===== src/rtl/rv32i_types.sv =====
// Shared core types: issue-port record and default scheduler sizing.
// Sizing constants match the default alu_issue_scheduler build.
package rv32i_types;
  localparam int RS_SIZE_DEF = 8;
  localparam int ALU_PORTS   = 2;
  localparam int RS_IDX_W    = $clog2(RS_SIZE_DEF);

  typedef struct packed {
    logic                valid;
    logic [RS_IDX_W-1:0] idx;
  } issue_port_t;
endpackage


===== src/rtl/alu_issue_scheduler_if.sv =====
// RS/ALU side signal bundle of the ALU issue scheduler.
// The scheduler uses the master modport; the RS/ALU environment uses slave.
interface alu_issue_scheduler_if #(
  parameter int RS_SIZE = 8,
  parameter int NUM_ALU = 2,
  parameter int IDX_W   = $clog2(RS_SIZE)
);
  logic                             flush;
  logic [RS_SIZE-1:0]               rs_ready;
  logic [RS_SIZE-1:0]               done_mask;
  logic [NUM_ALU-1:0]               alu_ready;
  logic [NUM_ALU-1:0]               issue_valid;
  logic [NUM_ALU-1:0][IDX_W-1:0]    issue_idx;
  logic [RS_SIZE-1:0]               inflight;

  modport master (
    input  flush, rs_ready, done_mask, alu_ready,
    output issue_valid, issue_idx, inflight
  );

  modport slave (
    output flush, rs_ready, done_mask, alu_ready,
    input  issue_valid, issue_idx, inflight
  );
endinterface


===== src/rtl/rr_picker.sv =====
// Circular priority encoder: first set request bit at or after start.
module rr_picker #(
  parameter int N = 8,
  parameter int W = $clog2(N)
) (
  input  logic [N-1:0] req,
  input  logic [W-1:0] start,
  output logic         found,
  output logic [W-1:0] idx
);
  logic [W-1:0] pos;

  // N is a power of two, so the W-bit add wraps the scan circularly.
  always_comb begin
    found = 1'b0;
    idx   = '0;
    pos   = '0;
    for (int k = 0; k < N; k++) begin
      pos = start + W'(k);
      if (!found && req[pos]) begin
        found = 1'b1;
        idx   = pos;
      end
    end
  end
endmodule


===== src/rtl/alu_issue_scheduler.sv =====
// Round-robin issue of ready RS entries onto NUM_ALU valid/ready ports.
// Optional stats counters are enabled with ALU_ISSUE_SCHED_STATS_EN.
module alu_issue_scheduler
  import rv32i_types::*;
#(
  parameter int RS_SIZE = RS_SIZE_DEF,
  parameter int NUM_ALU = ALU_PORTS,
  parameter int IDX_W   = $clog2(RS_SIZE)
) (
  input  logic clk,
  input  logic rst,
  alu_issue_scheduler_if.master bus
`ifdef ALU_ISSUE_SCHED_STATS_EN
  ,
  output logic [31:0] stat_issues,
  output logic [31:0] stat_stalls
`endif
);
  logic [IDX_W-1:0]              rr_ptr, rr_d;
  logic [RS_SIZE-1:0]            inflight_q, grant_mask;
  logic [NUM_ALU-1:0]            valid_q, free, found, grant;
  logic [NUM_ALU-1:0][IDX_W-1:0] idx_q, pick;
  logic [NUM_ALU:0][RS_SIZE-1:0] req;

  assign req[0] = bus.rs_ready & ~inflight_q & ~bus.done_mask;

  // Each port sees the candidates left over by lower-numbered ports.
  for (genvar p = 0; p < NUM_ALU; p++) begin : g_port
    rr_picker #(.N(RS_SIZE), .W(IDX_W)) u_pick (
      .req   (req[p]),
      .start (rr_ptr),
      .found (found[p]),
      .idx   (pick[p])
    );
    assign free[p]    = !valid_q[p] || bus.alu_ready[p];
    assign grant[p]   = free[p] && found[p];
    assign req[p+1]   = grant[p] ? (req[p] & ~(RS_SIZE'(1) << pick[p])) : req[p];
  end

  always_comb begin
    grant_mask = '0;
    rr_d       = rr_ptr;
    for (int p = 0; p < NUM_ALU; p++) begin
      if (grant[p]) begin
        grant_mask[pick[p]] = 1'b1;
        rr_d                = pick[p] + IDX_W'(1);
      end
    end
  end

  always_ff @(posedge clk or posedge rst) begin
    if (rst) begin
      valid_q    <= '0;
      idx_q      <= '0;
      inflight_q <= '0;
      rr_ptr     <= '0;
    end else if (bus.flush) begin
      valid_q    <= '0;
      inflight_q <= '0;
      rr_ptr     <= '0;
    end else begin
      inflight_q <= (inflight_q & ~bus.done_mask) | grant_mask;
      rr_ptr     <= rr_d;
      for (int p = 0; p < NUM_ALU; p++) begin
        if (free[p]) begin
          valid_q[p] <= grant[p];
          if (grant[p]) idx_q[p] <= pick[p];
        end
      end
    end
  end

  assign bus.issue_valid = valid_q;
  assign bus.issue_idx   = idx_q;
  assign bus.inflight    = inflight_q;

`ifdef ALU_ISSUE_SCHED_STATS_EN
  logic [31:0] hs_cnt;
  logic [32:0] issues_sum;
  logic        any_stall;

  always_comb begin
    hs_cnt = '0;
    for (int p = 0; p < NUM_ALU; p++) hs_cnt = hs_cnt + 32'(valid_q[p] && bus.alu_ready[p]);
  end
  assign issues_sum = {1'b0, stat_issues} + {1'b0, hs_cnt};
  assign any_stall  = |(valid_q & ~bus.alu_ready);

  always_ff @(posedge clk or posedge rst) begin
    if (rst) begin
      stat_issues <= '0;
      stat_stalls <= '0;
    end else if (bus.flush) begin
      stat_issues <= '0;
      stat_stalls <= '0;
    end else begin
      stat_issues <= issues_sum[32] ? '1 : issues_sum[31:0];
      if (any_stall && stat_stalls != '1) stat_stalls <= stat_stalls + 32'd1;
    end
  end
`endif
endmodule


===== src/flat_wrapper.sv =====
// flat-port wrapper written by rule: the top's interface ports become plain ports
module alu_issue_scheduler_flat import rv32i_types::*;
#(
  parameter int RS_SIZE = RS_SIZE_DEF,
  parameter int NUM_ALU = ALU_PORTS,
  parameter int IDX_W   = $clog2(RS_SIZE)
)
  (clk, rst, bus_flush, bus_rs_ready, bus_done_mask, bus_alu_ready, bus_issue_valid, bus_issue_idx, bus_inflight);
  alu_issue_scheduler_if #(.RS_SIZE(RS_SIZE), .NUM_ALU(NUM_ALU), .IDX_W(IDX_W)) bus_i ();
  input  logic clk;
  input  logic rst;
  input wire logic [$bits(bus_i.flush)-1:0] bus_flush;
  input wire logic [$bits(bus_i.rs_ready)-1:0] bus_rs_ready;
  input wire logic [$bits(bus_i.done_mask)-1:0] bus_done_mask;
  input wire logic [$bits(bus_i.alu_ready)-1:0] bus_alu_ready;
  output wire logic [$bits(bus_i.issue_valid)-1:0] bus_issue_valid;
  output wire logic [$bits(bus_i.issue_idx)-1:0] bus_issue_idx;
  output wire logic [$bits(bus_i.inflight)-1:0] bus_inflight;
  assign bus_i.flush = bus_flush;
  assign bus_i.rs_ready = bus_rs_ready;
  assign bus_i.done_mask = bus_done_mask;
  assign bus_i.alu_ready = bus_alu_ready;
  assign bus_issue_valid = bus_i.issue_valid;
  assign bus_issue_idx = bus_i.issue_idx;
  assign bus_inflight = bus_i.inflight;
  alu_issue_scheduler #(.RS_SIZE(RS_SIZE), .NUM_ALU(NUM_ALU), .IDX_W(IDX_W)) u_core (.clk(clk), .rst(rst), .bus(bus_i));
endmodule

===== config.mk =====
export PLATFORM = asap7
export DESIGN_NAME = alu_issue_scheduler_flat
export DESIGN_NICKNAME = d
export VERILOG_FILES = /design/src/rtl/rv32i_types.sv /design/src/rtl/alu_issue_scheduler_if.sv /design/src/rtl/rr_picker.sv /design/src/rtl/alu_issue_scheduler.sv /design/src/flat_wrapper.sv
export SDC_FILE = /design/constraint.sdc
export NUM_CORES = 1
export LEC_CHECK = 0
export BUFFER_PORTS_ARGS = -buffer_cell BUFx2_ASAP7_75t_R
export CAP_MARGIN = 30
export CORE_UTILIZATION = 55
export CORNER = BC
export CTS_CLUSTER_DIAMETER = 20
export DETAILED_ROUTE_END_ITERATION = 6
export PLACE_DENSITY = 0.83
export SLEW_MARGIN = 10
export SYNTH_ARGS = -nofsm -noshare
export SYNTH_HDL_FRONTEND = slang
export SYNTH_SLANG_ARGS = --single-unit

===== constraint.sdc =====
# times in ps, capacitances in fF
create_clock -name clk -period 800 [get_ports clk]
set_input_delay 40 -clock clk [delete_from_list [all_inputs] [get_ports clk]]
set_output_delay 40 -clock clk [all_outputs]
set_load 2 [all_outputs]

==> impl_metrics.json, run 1 <==
{
  "hpwl_um": 1040,
  "cts.repair.resized": 0,
  "vias": 4670,
  "period_share_pct": 80.1,
  "first_iter_violations": 191,
  "die_area_sq_um": 131,
  "hp-class": "primary input to register",
  "cts_tree": "built",
  "port_buffers": 36,
  "cts-root-buf": "BUFx2",
  "final_cell_mix": "BUFx2, NAND2x1, INVx1",
  "clk_latency_ps": 35,
  "wl_um": 1310,
  "r2r_end": "u_core.rr_ptr[2]",
  "cts_post_setup_buffers_inserted": 0,
  "relSlewSlack_pct": 37.2,
  "r2r_slack_ps": 159,
  "synthCells": 418,
  "core-area_sq_um": 86.3,
  "setup_viol": 0,
  "antennaDiodeCount": 0,
  "ioPinCount": 37,
  "fin_nets": 480,
  "hold_path_depth": 2,
  "worstHoldStart": "bus_flush",
  "fp.dieH_um": 11.5,
  "die_w_um": 11.5,
  "cts_buffer_depth": 2,
  "avgSynthCellArea_sq_um": 0.118,
  "ctsHoldBuffers": 0,
  "path_max_fanout": 26,
  "start_util_pct": 57.0,
  "crit_path_start_kind": "register",
  "end_kind": "register",
  "r2r_cells": 17,
  "overflow": 0,
  "synth.area.top_cells": "DFFASRHQNx1, NAND2x1, OA211x2",
  "tns_ps": 0,
  "status": "completed",
  "hold_viol": 0,
  "grt_max_degree": 40,
  "mostFrequentLayoutCell": "BUFx2",
  "numClockSinks": 19,
  "grt_pass1_wl_um": 2030,
  "wire_per_inst_um": 2.49,
  "antenna_left": 0,
  "clock.fmax_mhz": 1560,
  "area.growth.synth_to_final_pct": 7.80,
  "final_core_util_pct": 61.4,
  "drive_gt1_share_pct": 38.2,
  "required_ps": 824,
  "globalplace.congestion": 0.662,
  "min_delay_worst_endpoint": "u_core.bus.inflight[4]",
  "cts_made_buffers": 3,
  "period_minus_slack_ps": 641,
  "drt_pass1_iterations": 4,
  "crit_arrival_ps": 665,
  "ys_warn_count": 1,
  "ys_seq_area_share_pct": 14.7,
  "tightestPinTransition_ps": 201,
  "criticalPathCategory": "register to register",
  "synth_top_area_cell": "DFFASRHQNx1",
  "syn-cell-area_sq_um": 49.1,
  "via_per_inst": 8.88,
  "maxCapViolations": 0,
  "htree_levels": 1,
  "drc_errors": 0,
  "skew_ps": 3.26,
  "grt_usage_pct": 11.6,
  "rr_startpoint": "u_core.rr_ptr[1]",
  "grt_pass1_vias": 4061,
  "slew_viol_final": 0,
  "ys_types": 49,
  "synth.ff_latch_count": 19,
  "cts.clk_slew.worst_paths_ps": 26,
  "num_rows": 34,
  "synth_top_area_share_pct": 14.7,
  "grt_setup_unrepaired": "false"
}
-- state kept, by name, indices dropped and copies added, names as in the netlist --
signal / flops
u_core.bus.inflight: 8
u_core.bus.issue_idx: 6
u_core.rr_ptr: 3
u_core.bus.issue_valid: 2
-- worst max-delay path by stage --
stage          cells after the start  slack (ps)                to        startpoint
6_report                          17         159  u_core.rr_ptr[2]  u_core.rr_ptr[1]
5_1_grt                           17         153  u_core.rr_ptr[2]  u_core.rr_ptr[1]
3_5_place_dp                      17         179  u_core.rr_ptr[2]  u_core.rr_ptr[1]
2_1_floorplan                     19         287  u_core.rr_ptr[2]  u_core.rr_ptr[1]
4_1_cts                           17         176  u_core.rr_ptr[2]  u_core.rr_ptr[1]
3_3_place_gp                      17         189  u_core.rr_ptr[2]  u_core.rr_ptr[1]
-- critical path, stage by stage (launching register included) --
cell         delay (ps)
DFFASRHQNx1         121
XOR2x1               51
NAND2x1              10
OA33x2               28
AND2x2               16
OR4x2                37
OAI22x1              17
AO221x1              27
AO21x1               44
NAND2x1              20
AOI22x1              37
AO221x2              43
AND5x2               31
AO32x1               38
AO211x2              33
OA211x2              24
XNOR2x1              16
OA211x2              19
-- cells in the mapped netlist, drive strengths merged --
library cell,instances
AOI211,6
TIEHI,1
OR3,30
OR5,2
OR4,4
AOI221,4
OA22,1
OA33,9
AND2,30
OR2,17
XNOR2,6
AO211,6
AO32,4
INV,37
AO221,10
OA211,23
NAND2,37
OAI22,5
AND4,29
NOR2,11
AO31,1
AOI22,9
NAND3,3
AO22,3
NOR3,2
AO21,23
AND5,1
OAI21,8
AND3,16
XOR2,3
DFFASRHQN,19
OA21,22
BUF,20
AO33,4
AOI21,12
-- layer usage --
layer	GRT usage (%)	wire, um
M5	1.93	35
M6	0	0
M7	0	0
M3	23.7	640
M2	27.8	398
M4	2.92	237
-- metrics by stage --
step	instance area, sq um	std cells	setup slack [ps]	hold WS (ps)
after floorplan	49.9	436	287	48.9
after global placement	52.5	522	189	48.5
after detailed placement	52.5	522	179	49.0
after CTS	53.0	526	176	18.6
after global routing	53.0	526	153	17.5
final	53.0	526	159	18.5
-- logic make-up after synthesis --
logic type                synth area share (%)
DFF                                       14.7
other                                   0.0890
xor gates and xnor gates                  3.00
and+or+nand+nor                           35.2
buffers and inverters                     8.01
AOI/OAI and AO/OA                         39.1
-- layout make-up --
| class | instances | area, sq um |
|---|---|---|
| Sequential cell | 19 | 7.20 |
| Clock buffer | 4 | 0.452 |
| Inverter | 37 | 1.75 |
| Tie cell | 19 | 0.831 |
| Tap cell | 68 | 1.98 |
| Fill cell | 478 | 33.3 |
| Multi-Input combinational cell | 341 | 38.0 |
| Timing Repair Buffer | 38 | 2.80 |
Power of run 1 is not shown: default switching activity piles up to over one toggle a cycle in this logic, so the estimate is an artifact.
==> run 2: changes to the inputs <==
Settings changed: PLACE_DENSITY 0.83 to 0.86.
Clock period 800 ps to 540 ps, I/O delays scaled along.
==> impl_metrics.json, run 2 (same netlist as run 1, synthesis figures left out) <==
{
  "status": "completed",
  "ctsHoldBuffers": 0,
  "grt_pass1_wl_um": 2050,
  "use_m2_pct": 27.1,
  "hpwl_um": 1060,
  "cts-root-buf": "BUFx2",
  "maxCapViolations": 0,
  "fin_nets": 504,
  "numClockSinks": 19,
  "grt_max_degree": 32,
  "ioPinCount": 37,
  "core-area_sq_um": 86.3,
  "area.growth.synth_to_final_pct": 12.6,
  "relSlewSlack_pct": 62.3,
  "dpl_cell_area_sq_um": 54.0,
  "crit_path_frequent_cell": "OA211x2",
  "criticalPathCategory": "register to register",
  "rr_startpoint": "u_core.rr_ptr[0]",
  "start_util_pct": 57.0,
  "hold_path_depth": 2,
  "htree_levels": 1,
  "num_rows": 34,
  "r2r_cells": 18,
  "setup_viol": 0,
  "r2r_slack_ps": 5,
  "vias": 4698,
  "grt_usage_pct": 11.7,
  "mostFrequentLayoutCell": "BUFx2",
  "die_area_sq_um": 131,
  "drc_errors": 0,
  "clock.fmax_mhz": 1870,
  "nFillCells": 423,
  "drt_pass1_iterations": 4,
  "tightestPinTransition_ps": 121,
  "antenna_left": 0,
  "path_max_fanout": 31,
  "largest_register_ffs": 8,
  "wl_um": 1320,
  "cp_cell_sequence": "BUFx10, NOR2x2, XNOR2x2, AO32x1, OR4x2, OR3x2, OA21x2, OA211x2, AO21x2, AO33x2, AO221x2, BUFx3, AND2x2, AO221x1, AO211x2, OA211x2, XNOR2x1, OA211x2",
  "slew_viol_final": 0,
  "via_per_inst": 8.54,
  "crit_slowest_cell": "DFFASRHQNx1",
  "fp.dieH_um": 11.5,
  "m4_usage_pct": 2.04,
  "clk_latency_ps": 34,
  "top_usage_layer": "M2",
  "drive_gt1_share_pct": 42.3,
  "period_share_pct": 99.0,
  "hp-class": "primary input to register",
  "antennaDiodeCount": 0,
  "cts.clk_slew.worst_paths_ps": 25,
  "period_minus_slack_ps": 535,
  "port_buffers": 36,
  "min_delay_worst_endpoint": "u_core.bus.inflight[4]",
  "first_iter_violations": 164,
  "final_cell_mix": "BUFx2, NAND2x1, INVx1",
  "die_w_um": 11.5,
  "cts_tree": "built",
  "r2r_end": "u_core.rr_ptr[2]",
  "globalplace.congestion": 0.652,
  "crit_arrival_ps": 559,
  "worstHoldStart": "bus_flush",
  "crit_path_start_kind": "register",
  "gr-usage-m3_pct": 25.9,
  "wire_per_inst_um": 2.40,
  "setup_ws_ps": 5.18,
  "grt_pass1_vias": 4091,
  "overflow": 0,
  "required_ps": 564,
  "end_kind": "register",
  "cts_made_buffers": 3,
  "cts_buffer_depth": 2,
  "critPathMaxStageDelay_ps": 50,
  "skew_ps": 3.19,
  "preCtsSetupSlack_ps": 10.4,
  "design_area_sq_um": 55.3,
  "hold_viol": 0
}
## run 2: routing by layer
layer / part of all wire [%] / wire [um] / up-vias
M2: 31 / 416 / 2488
M3: 52 / 687 / 466
M1: - / - / 1706
M7: 0 / 0 / -
M4: 15 / 194 / 38
M6: 0 / 0 / 0
M5: 1.8 / 24 / 0
## run 2: stage by stage
stage / std cells / utilization [%] / TNS (ps) / hold slack [ps]
global placement: 538 / 62.6 / 0 / 45.1
floorplan: 436 / - / 0 / 35.9
global route: 550 / 64.1 / -1.95 / 5.67
finish: 550 / 64.1 / 0 / 6.33
detailed placement: 538 / 62.6 / 0 / 45.1
CTS: 542 / 63.2 / 0 / 5.68
## run 2: cell type report
type	instances	area (sq um)	area share (%)
tie cells	19	0.831	1.50
well taps	68	1.98	3.58
clock buffers	4	0.452	0.817
multi-input cells	341	38.0	68.7
inverters	37	1.76	3.19
flip-flops and latches	19	7.20	13.0
repair buffers	62	5.07	9.17
## run 2: worst max path at each step
stage / endpoint / from / slack (ps) / depth (start not counted)
2_1_floorplan: u_core.rr_ptr[2] / u_core.rr_ptr[1] / 27 / 19
3_3_place_gp: u_core.rr_ptr[2] / u_core.rr_ptr[0] / 18 / 17
3_5_place_dp: u_core.rr_ptr[2] / u_core.rr_ptr[0] / 10 / 17
4_1_cts: u_core.rr_ptr[2] / u_core.rr_ptr[0] / 8 / 17
5_1_grt: u_core.rr_ptr[2] / u_core.rr_ptr[0] / -2 / 18
6_report: u_core.rr_ptr[2] / u_core.rr_ptr[0] / 5 / 18
## run 2: critical path, delay by kind of cell (launching register included)
kind	cells	cell delay [ps]
buffers and inverters	2	42
flip-flops	1	50
AO/OA/AOI/OAI	10	277
XOR/XNOR	2	41
AND/OR/NAND/NOR	4	98
## run 2: repair_timing
| item | CTS | global route |
|---|---|---|
| setup endpoints to repair | 0 | 5 |
| gates resized for setup | 0 | 6 |
| setup buffers | 0 | 8 |
Power of run 2 is left out for the same reason.
==> run 3: changes to the inputs <==
Settings changed: HOLD_SLACK_MARGIN set to 12.0.
==> impl_metrics.json, run 3 (same netlist as run 1, synthesis figures left out) <==
{
  "preCtsSetupSlack_ps": 10.4,
  "overflow": 0,
  "criticalPathCategory": "register to register",
  "status": "completed",
  "grt_pass1_wl_um": 2050,
  "clk_latency_ps": 34,
  "setup_ws_ps": 5.18,
  "first_iter_violations": 151,
  "via_per_inst": 8.56,
  "drive_gt1_share_pct": 42.4,
  "required_ps": 564,
  "start_util_pct": 57.0,
  "numClockSinks": 19,
  "htree_levels": 1,
  "fp.dieH_um": 11.5,
  "fin_nets": 505,
  "vias": 4716,
  "core-area_sq_um": 86.3,
  "skew_ps": 3.12,
  "ioPinCount": 37,
  "tns_ps": 0,
  "wl_m3_um": 685,
  "drc_errors": 0,
  "num_rows": 34,
  "r2r_cells": 18,
  "grt_pass1_vias": 4099,
  "setup_viol": 0,
  "clock.fmax_mhz": 1870,
  "final_core_util_pct": 64.2,
  "die_area_sq_um": 131,
  "nFillCells": 421,
  "wire_per_inst_um": 2.40,
  "die_w_um": 11.5,
  "wl_m2_um": 409,
  "mostFrequentLayoutCell": "BUFx2",
  "antennaDiodeCount": 0,
  "slew_viol_final": 0,
  "maxCapViolations": 0,
  "globalplace.congestion": 0.652,
  "period_share_pct": 99.0,
  "grt_max_degree": 32,
  "area.growth.synth_to_final_pct": 12.7,
  "tightestPinTransition_ps": 120,
  "crit_arrival_ps": 559,
  "largest_register_ffs": 8,
  "path_max_fanout": 31,
  "grt_usage_pct": 11.7,
  "antenna_left": 0,
  "wl_um": 1320,
  "holdWs_ps": 13.6,
  "period_minus_slack_ps": 535,
  "cts_tree": "built",
  "hp-class": "primary input to register",
  "hpwl_um": 1060,
  "cts-root-buf": "BUFx2",
  "end_kind": "register",
  "relSlewSlack_pct": 62.6,
  "hold_path_depth": 3,
  "crit_path_start_kind": "register",
  "cts.clk_slew.worst_paths_ps": 25,
  "cts_made_buffers": 3,
  "m4_length_um": 201,
  "port_buffers": 36,
  "hold_viol": 0,
  "final_cell_mix": "BUFx2, NAND2x1, INVx1",
  "drt_pass1_iterations": 4,
  "cts_buffer_depth": 2
}
-- run 3: final cells by class --
| cell class | instances | area [sq um] | share of cell area (%) |
|---|---|---|---|
| Clock buffer | 4 | 0.452 | 0.816 |
| Inverter | 37 | 1.76 | 3.19 |
| Multi-Input combinational cell | 341 | 38.0 | 68.6 |
| Sequential cell | 19 | 7.20 | 13.0 |
| Tap cell | 68 | 1.98 | 3.58 |
| Tie cell | 19 | 0.831 | 1.50 |
| Timing Repair Buffer | 63 | 5.15 | 9.29 |
-- run 3: final timing paths --
| kind | slack [ps] | end | from |
|---|---|---|---|
| worst max-delay path | 5 | u_core.rr_ptr[2] | u_core.rr_ptr[0] |
| max in group asynchronous | 502 | u_core.rr_ptr[1] | rst |
| min in group asynchronous | 17 | u_core.bus.inflight[6] | rst |
| worst min register to register | 50 | u_core.bus.issue_idx[2] | u_core.bus.issue_idx[2] |
| worst min-delay path | 14 | u_core.bus.inflight[6] | bus_done_mask[6] |
| worst max register to register | 5 | u_core.rr_ptr[2] | u_core.rr_ptr[0] |
-- run 3: worst max-delay path, cell delays in order, from the launching register on --
cell         delay [ps]
DFFASRHQNx1          50
BUFx10               25
NOR2x2               12
XNOR2x2              32
AO32x1               33
OR4x2                38
OR3x2                31
OA21x2               18
OA211x2              38
AO21x2               25
AO33x2               33
AO221x2              34
BUFx3                17
AND2x2               17
AO221x1              26
AO211x2              25
OA211x2              27
XNOR2x1               9
OA211x2              19
-- run 3: metrics by stage --
step	area [sq um]	std cells
after floorplan	49.9	436
after global placement	54.0	538
after detailed placement	54.0	538
after CTS	54.6	543
after global routing	55.4	551
final	55.4	551
-- run 3: what timing repair did --
action                     in CTS  in global routing
hold endpoints to repair        5                  0
setup endpoints to repair       0                  5
hold buffers                    1                  0
gates resized for setup         0                  6
setup buffers                   0                  8
-- run 3: metal layers --
| metal | share of wire [%] | GRT usage, % |
|---|---|---|
| M7 | 0 | 0 |
| M6 | 0 | 0 |
| M5 | 1.9 | 1.21 |
| M4 | 15 | 2.04 |
| M3 | 52 | 25.9 |
| M2 | 31 | 27.1 |
Power of run 3 is left out for the same reason.
